===== src/rtl/lcd_text_driver_if.sv =====
// Generator-side and LCD-side signals of the text driver, bundled so the
// driver sees them as one port.
interface lcd_text_driver_if;
    logic [4:0] index;
    logic [7:0] char_in;
    logic       lcd_e;
    logic       lcd_rs;
    logic       lcd_rw;
    logic [7:0] lcd_data;

    modport master (output index, lcd_e, lcd_rs, lcd_rw, lcd_data, input char_in);
    modport slave  (input index, lcd_e, lcd_rs, lcd_rw, lcd_data, output char_in);
endinterface


===== src/rtl/lcd_text_driver.sv =====
// HD44780 2x16 text driver: one-time init, then endless refresh of both lines.
// Define LCD_INIT_REPEAT_EN to issue Function Set three times during init.
module lcd_text_driver #(
    parameter int STEP_CYCLES    = 50,
    parameter int E_WIDTH        = 12,
    parameter int POWERUP_CYCLES = 20000,
    parameter int CLEAR_CYCLES   = 2000
) (
    input  logic               clk,
    input  logic               rst,
    lcd_text_driver_if.master  bus,
    output logic               init_done,
    output logic               frame_done
);

    localparam int CNT_MAX = (POWERUP_CYCLES > STEP_CYCLES + CLEAR_CYCLES) ?
                             POWERUP_CYCLES : STEP_CYCLES + CLEAR_CYCLES;
    localparam int CNT_W   = $clog2(CNT_MAX + 1);

    localparam logic [CNT_W-1:0] PWR_LAST  = CNT_W'(POWERUP_CYCLES - 1);
    localparam logic [CNT_W-1:0] STEP_LAST = CNT_W'(STEP_CYCLES - 1);
    localparam logic [CNT_W-1:0] CLR_LAST  = CNT_W'(STEP_CYCLES + CLEAR_CYCLES - 1);
    // lcd_e is registered, so it is armed one count early to be high on cnt 4..
    localparam logic [CNT_W-1:0] E_ARM     = CNT_W'(3);
    localparam logic [CNT_W-1:0] E_DISARM  = CNT_W'(3 + E_WIDTH);
    localparam logic [CNT_W-1:0] IDX_CNT   = CNT_W'(0);
    localparam logic [CNT_W-1:0] LOAD_CNT  = CNT_W'(2);

    typedef enum logic [3:0] {
        PWRUP, FSET, DISP, ENTRY, CLR, ADDR1, WR1, ADDR2, WR2
    } state_t;

    state_t           state, state_next;
    logic [CNT_W-1:0] cnt;
    logic [CNT_W-1:0] step_last;
    logic             step_end;
    logic [3:0]       char_cnt;
    logic [7:0]       cmd_byte;
    logic             fset_last;
    logic             is_write;

`ifdef LCD_INIT_REPEAT_EN
    logic [1:0] fset_cnt;

    always_ff @(posedge clk or negedge rst) begin
        if (!rst)
            fset_cnt <= '0;
        else if (state == FSET && step_end)
            fset_cnt <= fset_cnt + 2'd1;
    end

    assign fset_last = (fset_cnt == 2'd2);
`else
    assign fset_last = 1'b1;
`endif

    assign is_write   = (state == WR1) || (state == WR2);
    assign step_end   = (cnt == step_last);
    assign bus.lcd_rw = 1'b0;

    always_comb begin
        step_last = STEP_LAST;
        cmd_byte  = 8'h00;
        case (state)
            PWRUP: step_last = PWR_LAST;
            FSET:  cmd_byte  = 8'h38;
            DISP:  cmd_byte  = 8'h0C;
            ENTRY: cmd_byte  = 8'h06;
            CLR: begin
                cmd_byte  = 8'h01;
                step_last = CLR_LAST;
            end
            ADDR1: cmd_byte  = 8'h80;
            ADDR2: cmd_byte  = 8'hC0;
            default: ;
        endcase
    end

    always_ff @(posedge clk or negedge rst) begin
        if (!rst)
            state <= PWRUP;
        else
            state <= state_next;
    end

    always_comb begin
        state_next = state;
        if (step_end) begin
            case (state)
                PWRUP:   state_next = FSET;
                FSET:    state_next = fset_last ? DISP : FSET;
                DISP:    state_next = ENTRY;
                ENTRY:   state_next = CLR;
                CLR:     state_next = ADDR1;
                ADDR1:   state_next = WR1;
                WR1:     state_next = (char_cnt == 4'd15) ? ADDR2 : WR1;
                ADDR2:   state_next = WR2;
                WR2:     state_next = (char_cnt == 4'd15) ? ADDR1 : WR2;
                default: state_next = PWRUP;
            endcase
        end
    end

    // char_in is latched only at cnt==2, so later changes cannot disturb the strobe
    always_ff @(posedge clk or negedge rst) begin
        if (!rst) begin
            cnt          <= '0;
            char_cnt     <= 4'd0;
            bus.index    <= 5'd0;
            bus.lcd_e    <= 1'b0;
            bus.lcd_rs   <= 1'b0;
            bus.lcd_data <= 8'h00;
            init_done    <= 1'b0;
            frame_done   <= 1'b0;
        end else begin
            cnt <= step_end ? '0 : cnt + CNT_W'(1);

            if (step_end && is_write)
                char_cnt <= char_cnt + 4'd1;

            if (cnt == IDX_CNT) begin
                if (state == WR1)
                    bus.index <= {1'b0, char_cnt};
                else if (state == WR2)
                    bus.index <= {1'b1, char_cnt};
            end

            if (cnt == LOAD_CNT && state != PWRUP) begin
                bus.lcd_rs   <= is_write;
                bus.lcd_data <= is_write ? bus.char_in : cmd_byte;
            end

            bus.lcd_e <= (state != PWRUP) && (cnt >= E_ARM) && (cnt < E_DISARM);

            if (state_next == ADDR1)
                init_done <= 1'b1;

            frame_done <= (state == WR2) && (state_next == ADDR1);
        end
    end

endmodule

===== src/flat_wrapper.sv =====
// flat-port wrapper written by rule: the top's interface ports become plain ports
module lcd_text_driver_flat 
#(
    parameter int STEP_CYCLES    = 50,
    parameter int E_WIDTH        = 12,
    parameter int POWERUP_CYCLES = 20000,
    parameter int CLEAR_CYCLES   = 2000
)
  (clk, rst, init_done, frame_done, bus_index, bus_lcd_e, bus_lcd_rs, bus_lcd_rw, bus_lcd_data, bus_char_in);
  lcd_text_driver_if bus_i ();
  input  logic clk;
  input  logic rst;
  output logic init_done;
  output logic frame_done;
  output wire logic [$bits(bus_i.index)-1:0] bus_index;
  output wire logic [$bits(bus_i.lcd_e)-1:0] bus_lcd_e;
  output wire logic [$bits(bus_i.lcd_rs)-1:0] bus_lcd_rs;
  output wire logic [$bits(bus_i.lcd_rw)-1:0] bus_lcd_rw;
  output wire logic [$bits(bus_i.lcd_data)-1:0] bus_lcd_data;
  input wire logic [$bits(bus_i.char_in)-1:0] bus_char_in;
  assign bus_index = bus_i.index;
  assign bus_lcd_e = bus_i.lcd_e;
  assign bus_lcd_rs = bus_i.lcd_rs;
  assign bus_lcd_rw = bus_i.lcd_rw;
  assign bus_lcd_data = bus_i.lcd_data;
  assign bus_i.char_in = bus_char_in;
  lcd_text_driver #(.STEP_CYCLES(STEP_CYCLES), .E_WIDTH(E_WIDTH), .POWERUP_CYCLES(POWERUP_CYCLES), .CLEAR_CYCLES(CLEAR_CYCLES)) u_core (.clk(clk), .rst(rst), .bus(bus_i), .init_done(init_done), .frame_done(frame_done));
endmodule

===== config.mk =====
export PLATFORM = ihp-sg13g2
export DESIGN_NAME = lcd_text_driver_flat
export DESIGN_NICKNAME = d
export VERILOG_FILES = /design/src/rtl/lcd_text_driver_if.sv /design/src/rtl/lcd_text_driver.sv /design/src/flat_wrapper.sv
export SDC_FILE = /design/constraint.sdc
export NUM_CORES = 1
export LEC_CHECK = 0
export BUFFER_PORTS_ARGS = -buffer_cell sg13g2_buf_2
export CAP_MARGIN = 20
export CELL_PAD_IN_SITES_DETAIL_PLACEMENT = 0
export CELL_PAD_IN_SITES_GLOBAL_PLACEMENT = 1
export CORE_MARGIN = 24
export CORE_UTILIZATION = 46
export DETAILED_ROUTE_END_ITERATION = 10
export PLACE_DENSITY = 0.91
export SETUP_SLACK_MARGIN = 0.05
export SLEW_MARGIN = 20
export SYNTH_ARGS = -nofsm -noshare
export SYNTH_HDL_FRONTEND = slang
export SYNTH_SLANG_ARGS = --single-unit

===== constraint.sdc =====
create_clock -name clk -period 1.6 [get_ports clk]
set_input_delay 0.4 -clock clk [delete_from_list [all_inputs] [get_ports clk]]
set_output_delay 0.4 -clock clk [all_outputs]
set_load 0.05 [all_outputs]

==> Word-level counts from Yosys, hierarchy flattened <==
Cells that the tools add are included.
{ "classes": {"add_sub_neg": 2, "magnitude_cmp": 2, "n_eq_ne": 12, "muxes": 10, "n_reduce_logical": 11} }
{ "op_table": {"columns": ["operator", "count"], "rows": [
  ["8-bit one-hot mux with 6 select lines", 1],
  ["4-bit one-hot mux with 9 select lines", 1],
  ["15-bit one-hot mux with 2 select lines", 1],
  ["4-bit by 3-bit == test with 1-bit output (second input constant)", 5],
  ["15-bit by 1-bit adder with 15-bit output (second input constant)", 1],
  ["15-bit == test", 1],
  ["15-bit by 2-bit == test with 1-bit output (second input constant)", 1],
  ["15-bit by 2-bit greater-or-equal comparator with 1-bit output (second input constant)", 1],
  ["15-bit logical NOT", 1],
  ["15-bit by 4-bit less-than comparator with 1-bit output (second input constant)", 1],
  ["15-bit two-way mux", 1],
  ["5-bit two-way mux", 2],
  ["4-bit by 2-bit == test with 1-bit output (second input constant)", 2],
  ["4-bit == test (second input constant)", 2],
  ["4-bit two-way mux", 2],
  ["8-bit two-way mux", 1],
  ["1-bit logical AND", 5],
  ["4-bit by 1-bit adder with 4-bit output (second input constant)", 1],
  ["4-bit by 1-bit == test with 1-bit output (second input constant)", 1],
  ["4-bit logical NOT", 1],
  ["4-bit nonzero test", 1],
  ["2-bit AND reduction", 1],
  ["2-bit nonzero test", 1],
  ["1-bit logical OR", 1],
  ["1-bit two-way mux", 1]
]} }
{ "word_totals": {"regBits": 40, "in_bits": 10, "word_cells": 46} }

==> Logic depth before layout (Yosys ltp) <==
Gate-level depths: netlist of run 1.
{ "depth": {"depth_word": 6, "ltp_mapped": 7, "ltp_nobuf": 5} }

==> Worst setup path before layout of run 1 <==
OpenSTA, ideal clock, no wires.
{ "synth_timing": {"path_type": "reg-to-reg", "start": "register u_core.state[0]", "end": "register u_core.char_cnt[1]", "setup_time_ns": 0.123, "arrival_ns": 1.243, "required_ns": 1.477, "setup_slack_ns": 0.234, "stages_incl_launch_ff": 8, "path_cell_list": "dfrbpq_1 -> buf_8 -> nor4_2 -> nand4_1 -> a221oi_1 -> buf_2 -> nand4_1 -> xnor2_1"} }
{ "synth_between": {"elab_chain_len": 4, "word_cells_on_any_way": 8, "cone_classes": "eq/ne (4); mux (1); reduce/logical (3)"} }
{ "synth_rtl": {"columns": ["item", "line", "text"], "rows": [
  ["start, declared", "lcd_text_driver.sv:33", "state_t state, state_next;"],
  ["start signal, assigned", "lcd_text_driver.sv:83", "state <= state_next;"],
  ["4-bit by 3-bit == test with 1-bit output / 4-bit logical NOT (equally long branches)", "lcd_text_driver.sv:64", "case (state)"],
  ["15-bit one-hot mux with 2 select lines", "lcd_text_driver.sv:64", null],
  ["15-bit == test", "lcd_text_driver.sv:58", "assign step_end = (cnt == step_last);"],
  ["1-bit logical AND (*)", "lcd_text_driver.sv:118", "if (step_end && is_write)"],
  ["end signal, assigned", "lcd_text_driver.sv:119", "char_cnt <= char_cnt + 4'd1;"],
  ["end, declared", "lcd_text_driver.sv:37", "logic [3:0] char_cnt;"]
]} }
Mark *: on every way between the ends. The rest lies on a longest branch, timed or not.
A chain may end at the register's enable or synchronous reset.

==> Final worst setup path of run 1 <==
{ "layout_timing": {"start": "register u_core.state[1]", "end": "register u_core.state[3]"} }
{ "layout_between": {"elab_chain_len": 4, "word_cells_on_any_way": 13, "cone_classes": "eq/ne (9); mux (3); reduce/logical (1)"} }
{ "layout_rtl": {"columns": ["item", "line", "text"], "rows": [
  ["4-bit by 3-bit == test with 1-bit output / 4-bit logical NOT (equally long branches)", "lcd_text_driver.sv:64, lcd_text_driver.sv:89", null],
  ["15-bit one-hot mux with 2 select lines", "lcd_text_driver.sv:64", null],
  ["15-bit == test", "lcd_text_driver.sv:58", null],
  ["4-bit two-way mux (*)", "lcd_text_driver.sv:88", "if (step_end) begin"],
  ["named net u_core.state_next[3]", "lcd_text_driver.sv:33", null]
]} }
Mark *: on every way through the listed nets, which the timed path passes. The rest lies on a longest branch.

==> run_results.csv, run 1 <==
group,metric,value,unit
logic_synthesis,yosys_warnings,1,
logic_synthesis,ys.flop_type,"dfrbpq_1",
sta,tightestPinTransition,0.380,ns
worst_setup_path,r2r-end,"u_core.state[3]",
floorplanning,ios,28,
layout,antenna_cells,0,
global_route,grt_pass1_vias,1728,
layout,design_area,4280,um2
worst_setup_path,required,1.71,ns
layout,nFillCells,454,
sta,period_share,87.4,%
logic_synthesis,synth_top_area_share,51.6,%
global_route,grt_max_degree,9,
worst_setup_path,critPathLaunch,"u_core.state[1]",
layout,multi_input_area,1680,um2
layout,stdcell_count,273,
drt,drc,0,
drt,drt_iter0_markers,75,
sta,post-route-min-period,1.40,ns
floorplanning,dieArea,19300,um2
worst_setup_path,path_class,"register to register",
sta,finalSetupViolCount,0,
power_and_ir_drop,peakVddDrop,2.86,mV
min_path,min_to,"u_core.cnt[13]",
logic_synthesis,ys_seq_elements,40,
logic_synthesis,synth-seq-area-share,51.6,%
floorplanning,dieHeight,139,um
outcome,status,"complete, no violations",
power_and_ir_drop,seqPwrFrac,74.9,%
min_path,min_path_type,"register to register",
power_and_ir_drop,combPwrFrac,1.6,%
drt,routed_wirelength,6390,um
floorplanning,start_util,48.2,%
placed_design,port_buffers,26,
worst_setup_path,end_kind,"register",
logic_synthesis,yosysTopAreaCell,"dfrbpq_1",
flow_run,maxCapViolCount,0,
logic_synthesis,syn_nets,231,
layout,area_growth,12.6,%
logic_synthesis,synthTopCellsByArea,"dfrbpq_1 (52%), xnor2_1 (5.7%), mux2_1 (5.7%)",
clocking,cts-htree-levels,3,
power_and_ir_drop,switching_share,12.9,%
clocking,cts_buffers,9,
drt,vias,1649,
power_and_ir_drop,leakagePower,242,nW
power_and_ir_drop,finalPower,1.77,mW
drt,first_pass_iters,4,
sta,skew,0.00957,ns
clocking,clock_sinks,40,
sta,drv_fanout,0,
global_route,grt_first_pass_wirelength,10600,um
placed_design,placedCellCount,263,
power_and_ir_drop,power.clock.fraction,23.5,%
layout,final-seq-area,1960,um2
sta,slew_violations,0,
floorplanning,core,7890,um2
logic_synthesis,syn_area,3800,um2
placed_design,place.gp.congestion,0.476,
placed_design,placed_area,4140,um2
worst_setup_path,ff2ff_path_depth,7,
clocking,clockBufferDepth,2,
min_path,hold_depth,1,
logic_synthesis,synth.distinct_cells,30,
sta,finalSetupTns,0,ns
drt,viasPerCell,6.04,
floorplanning,rows,23,
power_and_ir_drop,switching_power,228,uW
min_path,worstHoldStart,"u_core.cnt[13]",
logic_synthesis,postSynthAreaPerCell,17.2,um2
layout,drive_above_1_share,16.1,%
clocking,clkTransAtPathRegs,0.05,ns
worst_setup_path,cp-start-kind,"register",
sta,hold_viol_final,0,
drt,post_drt_wl_per_cell,23.4,um
global_route,antenna_found_initial,0,
sta,whs,0.296,ns
power_and_ir_drop,p_int,1.54,mW
sta,max_slew_margin,84.8,%
clocking,root_buffer,"buf_4",
global_route,track_usage,4.88,%
worst_setup_path,reg2reg_from,"u_core.state[1]",
clocking,cts_tree,"built",
layout,final_cell_mix,"dfrbpq_1 (40), buf_2 (32), nor2_1 (26)",
layout,final_common_cell,"dfrbpq_1",
drt,ant_nets,0,
sta,fmax,0.715,GHz
power_and_ir_drop,power_density,413,nW/um2
layout,nNetsFinal,285,
worst_setup_path,rrSetupSlack,0.20,ns
global_route,overflow,0,
sta,rsz0062_at_grt,"no",
floorplanning,nWellTaps,0,
placed_design,detailed_place_hpwl,5080,um
worst_setup_path,critPathMaxFanout,8,
logic_synthesis,netlist_instances,221,
floorplanning,die-width,139,um
clocking,clock_latency,0.23,ns
worst_setup_path,crit_arrival,1.51,ns
-- power by group through the flow --
stage	clock [mW]	sequential (mW)	combinational, mW
4_1_cts	0.420	1.32	0.0283
3_3_place_gp	0	1.34	0.0280
6_report	0.416	1.33	0.0278
3_5_place_dp	0	1.34	0.0283
5_1_grt	0.464	1.32	0.0312
2_1_floorplan	0	1.34	0.00429
-- layout make-up --
| class | count | share of cell area, % |
|---|---|---|
| sequential | 40 | 45.8 |
| multi-input combinational | 158 | 39.2 |
| timing repair buffer | 53 | 10.3 |
| clock buffer | 9 | 3.05 |
| inverter | 12 | 1.53 |
| tie | 1 | 0.169 |
-- worst max-delay path by stage --
stage                           to  slack, ns
6_report           u_core.state[3]       0.20
5_1_grt            u_core.state[1]        0.1
4_1_cts        u_core.bus.index[2]       0.15
3_5_place_dp   u_core.bus.index[2]       0.16
3_3_place_gp   u_core.bus.index[2]       0.16
2_1_floorplan   u_core.char_cnt[1]       0.23
-- Yosys cell counts (2+ instances only) --
cell	count
nand4_1	12
mux2_1	12
nor2_1	26
buf_1	7
nor3_1	9
buf_2	2
nor4_1	4
a22oi_1	4
dfrbpq_1	40
o21ai_1	11
xnor2_1	15
xor2_1	3
nand3_1	11
and4_1	2
and3_1	2
or2_1	3
inv_1	12
nor4_2	2
a21oi_1	10
nand2b_1	6
nand2_1	11
and2_1	6
nor2b_1	4
-- logic make-up after synthesis --
group	synth area share (%)
flops	51.6
other cells	0.191
compound gates	6.87
mux	5.73
xor+xnor	6.87
simple gates	24.6
buf+inv	4.15
-- worst max-delay path, cell delays in order, from the launching register on --
cell and delay (ns):
dfrbpq_1 0.24, nor4_2 0.18, nand4_1 0.18, a221oi_1 0.20, buf_2 0.17, buf_1 0.13, and3_1 0.14, o21ai_1 0.05
-- flip-flops by register name, indices dropped and copies added, names as in the netlist --
register and flops:
u_core.frame_done 1, u_core.char_cnt 4, u_core.state 4, u_core.bus.lcd_e 1
u_core.cnt 15, u_core.bus.index 5, u_core.bus.lcd_rs 1, u_core.init_done 1
u_core.bus.lcd_data 8
-- metrics by stage --
| step | worst slack (ns) | utilization, % |
|---|---|---|
| finish | 0.202 | 54.3 |
| global route | 0.0995 | 54.3 |
| CTS | 0.148 | 54.2 |
| detailed placement | 0.156 | 52.5 |
| global placement | 0.156 | 52.5 |
| floorplan | 0.234 | - |
-- per-layer routing --
layer | global-route usage [%] | wire length, um | vias to the layer above
Metal1 | - | - | 898
Metal2 | 13.0 | 3620 | 725
Metal3 | 7.19 | 2670 | 26
Metal4 | 0 | 96 | 0
Metal5 | 0 | 0 | -
-- what timing repair did --
item	in CTS	in global routing
gates resized for setup	0	1
hold buffers	0	0
setup buffers	0	1
endpoints found under the setup margin	0	11
Note: power is estimated with default switching activity, not from simulation.
==> run 2, diff against run 1 <==
- REMOVE_ABC_BUFFERS: default -> 1
==> run_results.csv, run 2 (same netlist as run 1, synthesis figures left out) <==
group,metric,value,unit
outcome,status,"complete, no violations",
sta,post-route-min-period,1.44,ns
global_route,antenna_found_initial,0,
sta,finalSetupTns,0,ns
sta,hold_viol_final,0,
sta,rsz0062_at_grt,"no",
min_path,min_to,"u_core.cnt[7]",
worst_setup_path,required,1.71,ns
layout,biggestRegsByFlops,"u_core.cnt: 15 flops, u_core.bus.lcd_data: 8 flops, u_core.bus.index: 5 flops",
worst_setup_path,rrSetupSlack,0.16,ns
placed_design,port_buffers,26,
sta,drv_fanout,0,
drt,post_drt_wl_per_cell,24.9,um
floorplanning,core,7890,um2
sta,period_share,90.2,%
worst_setup_path,crit_arrival,1.55,ns
drt,drt_iter0_markers,81,
clocking,cts-htree-levels,3,
worst_setup_path,reg2reg_from,"u_core.state[3]",
power_and_ir_drop,leakagePower,245,nW
floorplanning,nWellTaps,0,
floorplanning,start_util,48.2,%
global_route,grt_first_pass_wirelength,10900,um
worst_setup_path,ff2ff_path_depth,7,
clocking,clockBufferDepth,2,
floorplanning,dieArea,19300,um2
sta,skew,0.00570,ns
drt,first_pass_iters,4,
clocking,root_buffer,"buf_4",
layout,antenna_cells,0,
drt,ant_nets,0,
flow_run,maxCapViolCount,0,
clocking,clock_latency,0.23,ns
clocking,clkTransAtPathRegs,0.04,ns
layout,utilization,54.6,%
drt,vias,1714,
global_route,grt_pass1_vias,1742,
layout,final_common_cell,"dfrbpq_1",
worst_setup_path,crit_chain,"nor4_2, nand4_1, a221oi_1, buf_2, buf_2, nand4_1, xnor2_1",
worst_setup_path,r2r-end,"u_core.char_cnt[3]",
worst_setup_path,critical_path.slowest_cell,"dfrbpq_2",
sta,max_slew_margin,86.1,%
sta,fmax,0.693,GHz
clocking,hold_buffers,0,
layout,regMostFlops,"u_core.cnt",
clocking,cts_buffers,9,
placed_design,place.gp.congestion,0.486,
global_route,track_usage,5.07,%
power_and_ir_drop,peakVddDrop,3.28,mV
placed_design,detailed_place_hpwl,5360,um
worst_setup_path,end_kind,"register",
clocking,cts_tree,"built",
global_route,overflow,0,
layout,largest_reg_flops,15,
min_path,hold_depth,1,
layout,drive_above_1_share,16.8,%
layout,nNetsFinal,286,
layout,area_growth,13.4,%
min_path,worstHoldStart,"u_core.cnt[7]",
layout,stdcell_count,274,
layout,final_cell_mix,"dfrbpq_1 (38), buf_2 (30), nor2_1 (25)",
worst_setup_path,path_class,"register to register",
drt,viasPerCell,6.26,
sta,finalSetupViolCount,0,
worst_setup_path,cp-start-kind,"register",
clocking,clock_sinks,40,
floorplanning,die-width,139,um
layout,nFillCells,438,
global_route,grt_max_degree,9,
worst_setup_path,critPathMaxFanout,7,
sta,slew_violations,0,
drt,drc,0,
power_and_ir_drop,power_density,411,nW/um2
min_path,min_path_type,"register to register",
drt,routed_wirelength,6830,um
sta,tightestPinTransition,0.348,ns
floorplanning,rows,23,
floorplanning,ios,28,
placed_design,placedCellCount,260,
floorplanning,dieHeight,139,um
worst_setup_path,slowest_delay,0.21,ns
[run 2: repair_timing]
item	in CTS	in global routing
gates resized for setup	0	3
setup buffers	0	5
setup endpoints to repair	0	21
hold endpoints to repair	0	0
[run 2: worst max path at each step]
stage	from	depth (start not counted)	to	slack, ns
floorplan	u_core.state[0]	5	u_core.state[0]	-0.13
global placement	u_core.state[0]	6	u_core.char_cnt[1]	0.18
detailed placement	u_core.cnt[7]	4	u_core.bus.index[0]	0.1
CTS	u_core.cnt[7]	4	u_core.bus.index[0]	0.11
global route	u_core.state[2]	7	u_core.state[2]	0.04
finish	u_core.state[3]	7	u_core.char_cnt[3]	0.16
[run 2: through the flow]
step           area (um2)  hold slack (ns)  power [mW]  setup WS (ns)
6_report             4310            0.299        1.77          0.157
5_1_grt              4310            0.315        1.82         0.0369
3_5_place_dp         4120            0.288        1.37         0.0974
3_3_place_gp         4120            0.284        1.37          0.176
4_1_cts              4250            0.301        1.78          0.111
2_1_floorplan        3710            0.270        1.34         -0.132
[run 2: report_power, final]
group          switching, mW  total (mW)  internal, mW
clock                  0.212       0.418         0.206
sequential                 0        1.32          1.32
combinational         0.0189      0.0277       0.00882
total                  0.231        1.77          1.54
[run 2: critical path: cells and delay by family, from the launching register on]
| kind | cells | cell delay, ns |
|---|---|---|
| AND/OR/NAND/NOR | 3 | 0.56 |
| buffers and inverters | 2 | 0.24 |
| XOR/XNOR | 1 | 0.12 |
| AO/OA/AOI/OAI | 1 | 0.20 |
| flip-flops | 1 | 0.21 |
[run 2: area by class of cell]
cell class                      count  area [um2]  area share (%)
Clock buffer                        9         131            3.03
Inverter                           12        65.3            1.52
Multi-Input combinational cell    158        1680            39.0
Sequential cell                    40        1960            45.6
Tie cell                            1        7.26           0.168
Timing Repair Buffer               54         463            10.7
[run 2: routing by layer]
metal	vias up	GRT usage, %	wire (um)
Metal1	902	-	-
Metal2	773	13.6	3680
Metal3	39	7.33	2950
Metal4	0	0.142	202
Metal5	-	0	0
